===== src/rtl/bin_frac_seq_mult_param.sv =====
// Sequential sign-magnitude fractional multiplier, N magnitude bits per operand.
// Produces the full 2N-bit product and a rounded N-bit result after N shift-add steps.
module bin_frac_seq_mult_param #(
    parameter int N = 6
) (
    input  logic         clk,
    input  logic         rst_n,
    input  logic         start,
    input  logic [N:0]   a,
    input  logic [N:0]   b,
    output logic         busy,
    output logic         done,
    output logic [2*N:0] product,
    output logic [N:0]   product_rnd
);

    localparam int CW = (N > 2) ? $clog2(N) : 1;

    typedef enum logic [1:0] {
        IDLE = 2'd0,
        CALC = 2'd1,
        DONE = 2'd2
    } state_t;

    state_t           state_q, state_d;
    logic [N-1:0]     ma_q, ma_d;
    logic [N-1:0]     mb_q, mb_d;
    logic             sgn_q, sgn_d;
    logic [2*N-1:0]   acc_q, acc_d;
    logic [CW-1:0]    cnt_q, cnt_d;
    logic             done_q, done_d;
    logic [2*N:0]     prod_q, prod_d;
    logic [N:0]       rnd_q, rnd_d;

    logic [N:0]       sum;
    logic [N-1:0]     addend;
    logic [N-1:0]     mag_r;

    // Partial product enters at weight 2^N; the N right shifts bring it home.
    assign addend = mb_q[0] ? ma_q : '0;
    assign sum    = {1'b0, acc_q[2*N-1:N]} + {1'b0, addend};
    assign mag_r  = acc_q[2*N-1:N] + N'(acc_q[N-1]);

    always_comb begin
        state_d = state_q;
        ma_d    = ma_q;
        mb_d    = mb_q;
        sgn_d   = sgn_q;
        acc_d   = acc_q;
        cnt_d   = cnt_q;
        done_d  = 1'b0;
        prod_d  = prod_q;
        rnd_d   = rnd_q;
        unique case (state_q)
            IDLE: begin
                if (start) begin
                    ma_d    = a[N-1:0];
                    mb_d    = b[N-1:0];
                    sgn_d   = a[N] ^ b[N];
                    acc_d   = '0;
                    cnt_d   = '0;
                    state_d = CALC;
                end
            end
            CALC: begin
                acc_d = {sum, acc_q[N-1:1]};
                mb_d  = mb_q >> 1;
                cnt_d = cnt_q + CW'(1);
                if (cnt_q == CW'(N - 1)) begin
                    state_d = DONE;
                end
            end
            DONE: begin
                // A zero magnitude never carries a sign bit.
                prod_d  = {sgn_q & (|acc_q), acc_q};
                rnd_d   = {sgn_q & (|mag_r), mag_r};
                done_d  = 1'b1;
                state_d = IDLE;
            end
            default: begin
                state_d = IDLE;
            end
        endcase
    end

    always_ff @(posedge clk) begin
        if (!rst_n) begin
            state_q <= IDLE;
            ma_q    <= '0;
            mb_q    <= '0;
            sgn_q   <= 1'b0;
            acc_q   <= '0;
            cnt_q   <= '0;
            done_q  <= 1'b0;
            prod_q  <= '0;
            rnd_q   <= '0;
        end else begin
            state_q <= state_d;
            ma_q    <= ma_d;
            mb_q    <= mb_d;
            sgn_q   <= sgn_d;
            acc_q   <= acc_d;
            cnt_q   <= cnt_d;
            done_q  <= done_d;
            prod_q  <= prod_d;
            rnd_q   <= rnd_d;
        end
    end

    // Busy covers the result cycle too, even though a new start is already accepted there.
    assign busy        = (state_q != IDLE) | done_q;
    assign done        = done_q;
    assign product     = prod_q;
    assign product_rnd = rnd_q;

endmodule


===== config.mk =====
export PLATFORM = asap7
export DESIGN_NAME = bin_frac_seq_mult_param
export DESIGN_NICKNAME = d
export VERILOG_FILES = /design/src/rtl/bin_frac_seq_mult_param.sv
export SDC_FILE = /design/constraint.sdc
export NUM_CORES = 1
export LEC_CHECK = 0
export BUFFER_PORTS_ARGS = -buffer_cell BUFx4_ASAP7_75t_R
export CELL_PAD_IN_SITES_DETAIL_PLACEMENT = 2
export CELL_PAD_IN_SITES_GLOBAL_PLACEMENT = 2
export CORE_ASPECT_RATIO = 0.7
export CORE_MARGIN = 1.5
export CORE_UTILIZATION = 38
export CORNER = BC
export DETAILED_ROUTE_END_ITERATION = 10
export HOLD_SLACK_MARGIN = 8.0
export PLACE_DENSITY_LB_ADDON = 0.1
export SLEW_MARGIN = 25
export SYNTH_ARGS = -nofsm -noshare
export SYNTH_HDL_FRONTEND = slang
export SYNTH_SLANG_ARGS = --single-unit
export TNS_END_PERCENT = 100

===== constraint.sdc =====
# times in ps, capacitances in fF
create_clock -name clk -period 215 [get_ports clk]
set_input_delay 21.5 -clock clk [delete_from_list [all_inputs] [get_ports clk]]
set_output_delay 21.5 -clock clk [all_outputs]
set_load 2 [all_outputs]

==> results of run 1 <==
[power by group through the flow]
stage | sequential, mW | clock (mW) | combinational (mW)
after floorplan | 0.394 | 0 | 0.0826
after global placement | 0.399 | 0 | 0.0923
after detailed placement | 0.399 | 0 | 0.0933
after CTS | 0.384 | 0.228 | 0.0971
after global routing | 0.385 | 0.239 | 0.101
final | 0.384 | 0.222 | 0.0966
[timing repair]
action                    in CTS  in global routing
hold endpoints to repair       8                  0
setup buffers                  0                  0
hold buffers                   9                  0
[logic make-up after synthesis]
family                     Yosys count  share of synthesized area, %
buffers and inverters               61                          9.88
adders and majority gates            1                         0.349
xor gates and xnor gates            10                          4.34
DFF                                 51                          39.5
and+or+nand+nor                     79                          18.6
AOI/OAI and AO/OA                   89                          27.3
[through the flow]
step           worst slack (ps)  cell area (sq um)  hold WS, ps  total power [mW]
3_5_place_dp               30.5               42.4         40.8             0.492
3_3_place_gp               32.9               42.4         40.3             0.491
2_1_floorplan              30.0               37.6         32.6             0.477
6_report                   22.6               44.0         12.6             0.702
4_1_cts                    20.3               44.0         10.9             0.709
5_1_grt                    15.2               44.0         9.86             0.725
[area by class of cell]
cell class	count	area (sq um)	area share (%)
timing repair buffer	61	5.76	13.1
inverter	38	1.69	3.84
multi-input combinational	179	19.0	43.2
tap	60	1.75	3.97
clock buffer	7	0.860	1.95
clock inverter	1	0.0729	0.166
sequential	51	14.9	33.8
[worst max-delay path: stages, from the launching register on]
cell,delay [ps]
DFFHQNx1,61
BUFx3,23
AND3x1,18
INVx1,5
BUFx4,19
[sequential cells by signal, summed over array words and instances, names as in the netlist]
register / count
state_q: 2
done: 1
product: 13
product_rnd: 7
ma_q: 6
sgn_q: 1
mb_q: 6
cnt_q: 3
acc_q: 12
[synth_stat cells (2+ instances only)]
master	number
BUFx2	15
BUFx3	6
OR2x2	7
NAND2x1	23
NOR2x1	12
INVx1	37
AND3x1	10
OAI22x1	6
AO21x1	21
OR3x1	10
XNOR2x2	5
OA21x2	6
AO32x1	7
XOR2x2	3
OAI21x1	8
OA211x2	35
AND2x2	12
AND4x1	4
DFFHQNx1	51
AO211x2	2
[metal layers]
| metal | up-vias | part of all wire (%) | global-route usage [%] |
|---|---|---|---|
| M3 | 83 | 44 | 10.6 |
| M5 | 0 | 3.7 | 2.17 |
| M7 | - | 0 | 0 |
| M1 | 1079 | - | - |
| M2 | 1519 | 47 | 14.4 |
| M4 | 29 | 5.0 | 2.16 |
| M6 | 0 | 0 | 0 |
[worst max-delay path by stage]
stage               cells after the start       start  slack, ps        endpoint
floorplan                               7  state_q[0]         30         ma_q[4]
global placement                        5    acc_q[8]         33  product_rnd[6]
detailed placement                      5    acc_q[8]         31  product_rnd[6]
CTS                                     4  state_q[1]         20            busy
global route                            4  state_q[1]         15            busy
finish                                  4  state_q[1]         23            busy
==> impl_results.md, run 1 <==
* Pre-Repair DR Iteration Count at 2
* Row count at 30
* Grt ovf at 0
* Worst-Skew Late Latency at 44 ps
* DRT M2 WL at 382 um
* Period minus WS final at 192 ps
* Post-Synthesis Cells at 291
* DR vias at 2710
* Die area at 169 sq um
* Diode count at 0
* Seq cells post-synth at 51
* Post-synthesis cell type count at 31
* Sequential Power Share at 54.7%
* M4 Routed Length at 40 um
* Psw at 0.182 mW
* Io pins at 39
* Pin count of the biggest net entering global routing at 25
* DR WL/cell at 2.04 um
* WP data required at 194 ps
* Syn nets at 308
* Fin Setup TNS at 0 ps
* Area Growth Syn to Fin at 17.1%
* Crit path DAT at 171 ps
* Synth top area cells: DFFHQNx1, OA211x2, NAND2x1
* Detail Route Antenna Nets at 0
* Synth Area per Inst at 0.129 sq um
* Worst-path clk slew at 21 ps
* Hold path depth at 3
* Clock buffer count from CTS at 5
* Final setup viols at 0
* Max-slew violation count at 0
* GR Util All Layers at 6.01%
* Crit path kind: reg2out
* Max Fclk at 5200 MHz
* Combinational share of power at 13.7%
* Worst Path Max Fanout at 9
* Final core occ at 46.0%
* CTS root buf: BUFx4
* MaxCap Viol Count at 0
* Number of gates resized after cts at 0
* Switching part of the total at 25.9%
* Hold Startpoint: a[5]
* Die height at 11.3 um
* DP HPWL at 607 um
* Outcome: finished clean
* Clock Sinks at 51
* RR Startpoint: state_q[1]
* FF-to-FF path depth at 4
* CTS tree: built
* Setup crit start kind: register
* Final Non-Filler Cells at 397
* Int Power at 0.520 mW
* GPL Wtd Cong at 0.515
* Cell taking the most area after synthesis: DFFHQNx1
* Tightest Pin Transition at 66.5 ps
* Core area at 95.8 sq um
* Most frequent cells in the layout: DFFHQNx1, BUFx4, INVx1, OA211x2, NAND2x1
* Avg Vias per Cell at 6.83
* Register area share after synthesis at 39.5%
* Initial core utilization at 39.3%
* Total number of H-tree levels at 2
* Pwr/cell area at 16000 nW/um^2
* RSZ-0062 raised after global routing: no
* Placed insts at 380
* Synth warnings at 1
* M3 wire length at 354 um
* Final net count at 353
* Slew HR at 79.2%
* DRC Markers at 0
* Layout fillers at 616
* DRT Wirelength at 808 um
* Share of cells above drive strength 1 at 42.1%
* Hold crit path type: in2reg
* First-pass GRT wire length at 1.30 mm
* Crit share post-route at 89.5%
* Clock network power share at 31.6%
* Port buffer count at 38
* Deepest clock path buffer count at 2
* Clock Skew at 2.59 ps
* Leak pwr at 30.1 nW
* Worst setup EP type: output port
* Mapped Area at 37.6 sq um
* Yosys top cell area share at 39.5%
* Ys async rst share at 0%
* Worst r2r dst: cnt_q[1]
* VDD IR max at 3830 uV
* Top FF cell, synth: DFFHQNx1
* Detailed router's first-iteration violation count at 57
* Die Wd at 14.9 um
* Vias in the first global route at 2642
* Reg2reg setup slack at 33 ps
* Worst Hold End: ma_q[5]
* Most common cell after layout, fill and taps aside: DFFHQNx1
* Final Hold Fails at 0
(Power assumes the default switching activity.)
==> run 2: changes to the inputs <==
Settings changed: REMOVE_ABC_BUFFERS set to 1.
==> run 2 against run 1 <==
Net effect:
- power decreased by 1.3%
- worst hold slack got worse by 1.4 ps
- critical path depth unchanged
- via count decreased by 3.8%
- flip-flop and latch count unchanged
- register-to-register slack got worse by 4 ps
- sequential share of layout area increased by 0.27 points
- clock power decreased by 5%
- clock skew increased by 1.5 ps
- fmax increased by 1.2%
- critical endpoint unchanged
- largest power group unchanged
- highest routed layer unchanged
==> impl_results.md, run 2 (same netlist as run 1, synthesis figures left out) <==
* Outcome: finished clean
* Final setup viols at 0 (unchanged)
* Die height at 11.3 um (unchanged)
* Initial core utilization at 39.3% (unchanged)
* Final net count at 349 (-1.1%)
* Final Hold Fails at 0 (unchanged)
* Clock Skew at 4.07 ps (+1.48 ps)
* DR vias at 2608 (-3.8%)
* Avg Vias per Cell at 6.65 (-2.5%)
* Worst Hold End: cnt_q[2]
* Crit. path cell count at 4 (unchanged)
* Worst-Skew Late Latency at 46 ps (about the same)
* DR WL/cell at 1.99 um (-2.1%)
* Port buffer count at 38 (unchanged)
* Hold_ws at 11.2 ps (-1.38 ps)
* Setup crit start kind: register
* Worst setup EP type: output port
* Grt ovf at 0 (unchanged)
* VDD IR max at 3760 uV (-2.0%)
* Crit path DAT at 169 ps (-2 ps)
* Pin count of the biggest net entering global routing at 30 (+20%)
* Row count at 30 (unchanged)
* Number of gates resized after cts at 0 (unchanged)
* Most common cell after layout, fill and taps aside: DFFHQNx1
* RSZ-0062 raised after global routing: no
* Setup WS post-layout at 24.9 ps (+2.26 ps)
* FF+latch area at 14.9 sq um (unchanged)
* Deepest clock path buffer count at 2 (unchanged)
* Slowest CP cell: DFFHQNx1
* Area Growth Syn to Fin at 16.1%
* Clock Sinks at 51 (unchanged)
* Post-CTS Setup Repair Bufs at 0 (unchanged)
* Layout fillers at 598 (-2.9%)
* Cell family with most CP delay: flip-flops
* Post-placement cell area at 42.3 sq um (-0.27%)
* CTS root buf: BUFx4
* Max-slew violation count at 0 (unchanged)
* Pre-Repair DR Iteration Count at 4 (+2)
* Tightest Pin Transition at 67.4 ps (+0.898 ps)
* Die area at 169 sq um (unchanged)
* Hold path depth at 2 (-1)
* First-pass GRT wire length at 1.27 mm (-2.2%)
* Crit share post-route at 88.4% (-1.1 points)
* RR Startpoint: acc_q[6]
* Final Non-Filler Cells at 392 (-1.3%)
* Design Area, Final at 43.7 sq um (-0.79%)
* Core area at 95.8 sq um (unchanged)
* Share of cells above drive strength 1 at 41.3% (-0.87 points)
* Final core occ at 45.6% (-0.37 points)
* Worst-path clk slew at 21 ps (about the same)
* Clock buffer count from CTS at 5 (unchanged)
* GR Util All Layers at 5.90% (-0.11 points)
* Hold Startpoint: rst_n
* Die Wd at 14.9 um (unchanged)
* Worst r2r dst: product_rnd[6]
* Buf+Inv Stages, Crit Path at 3 (unchanged)
* CTS tree: built
* Vias in the first global route at 2568 (-2.8%)
* Crit path kind: reg2out
* Crit-path cells: BUFx3 > AND3x1 > INVx1 > BUFx4
* WP data required at 194 ps (about the same)
* Pwr/cell area at 15900 nW/um^2 (-0.53%)
* DP Worst Slack at 27.5 ps (-3.04 ps)
* Period minus WS final at 190 ps (-2.26 ps)
* Detail Route Antenna Nets at 0 (unchanged)
* Slew HR at 78.9% (-0.28 points)
* DRC Markers at 0 (unchanged)
* Total number of H-tree levels at 2 (unchanged)
* Worst Path Max Fanout at 8 (-1)
* CP peak stage delay at 58 ps (-3 ps)
* Reg2reg setup slack at 29 ps (-4 ps)
* Fin Setup TNS at 0 ps (unchanged)
* Most frequent cells in the layout: DFFHQNx1, BUFx4, INVx1, OA211x2, NAND2x1
* DRT Wirelength at 781 um (-3.3%)
* Diode count at 0 (unchanged)
* Io pins at 39 (unchanged)
* GPL Wtd Cong at 0.515 (about the same)
* Max Fclk at 5260 MHz (+1.2%)
* Detailed router's first-iteration violation count at 64 (+12%)
* FF-to-FF path depth at 5 (+1)
* Largest register FFs at 13 (unchanged)
* Hold crit path type: in2reg
* Leak pwr at 29.8 nW (-1.3%)
* Area of the multi-input gates at 19.0 sq um (unchanged)
* Tot Pwr at 0.693 mW (-1.3%)
* DP HPWL at 593 um (-2.2%)
* Placed insts at 378 (-0.53%)
* MaxCap Viol Count at 0 (unchanged)
==> run 2: cell types whose count changed in the layout (fill, tap and decap cells not counted) <==
cell and delta:
BUFx3 -3, INVx5 +1, BUFx4f -1, BUFx6f +1, INVx3 -1, BUFx2 -2
==> run 2: report_power, final <==
| part | total (mW) | internal (mW) | switching, mW |
|---|---|---|---|
| Clock | 0.211 | 0.0916 | 0.120 |
| Combinational | 0.0984 | 0.0509 | 0.0475 |
| Sequential | 0.383 | 0.369 | 0.0143 |
| Total | 0.693 | 0.511 | 0.182 |
==> run 2: how the worst max path moves through the flow <==
stage / end / from / slack [ps]
after floorplan: cnt_q[1] / state_q[0] / -15
after global placement: product_rnd[6] / acc_q[6] / 31
after detailed placement: product_rnd[6] / acc_q[6] / 27
after CTS: busy / state_q[1] / 24
after global routing: busy / state_q[1] / 19
final: busy / state_q[1] / 25
==> run 2: final cells by class <==
type / count / area share [%]
Tap cell: 60 / 4.01
Sequential cell: 51 / 34.0
Timing Repair Buffer: 57 / 12.6
Inverter: 38 / 3.87
Clock inverter: 1 / 0.234
Clock buffer: 6 / 1.70
Multi-Input combinational cell: 179 / 43.6
==> run 2: layer usage <==
layer | track usage, % | vias to the layer above | wire [um]
M7 | 0 | - | 0
M6 | 0 | 0 | 0
M5 | 1.64 | 0 | 20
M4 | 2.28 | 26 | 51
M3 | 10.9 | 94 | 346
M2 | 13.9 | 1417 | 364
M1 | - | 1071 | -
==> run 2: timing repair <==
item                                    in CTS  in global routing
hold buffers                                 7                  0
hold endpoints to repair                     7                  0
endpoints found under the setup margin       0                  0
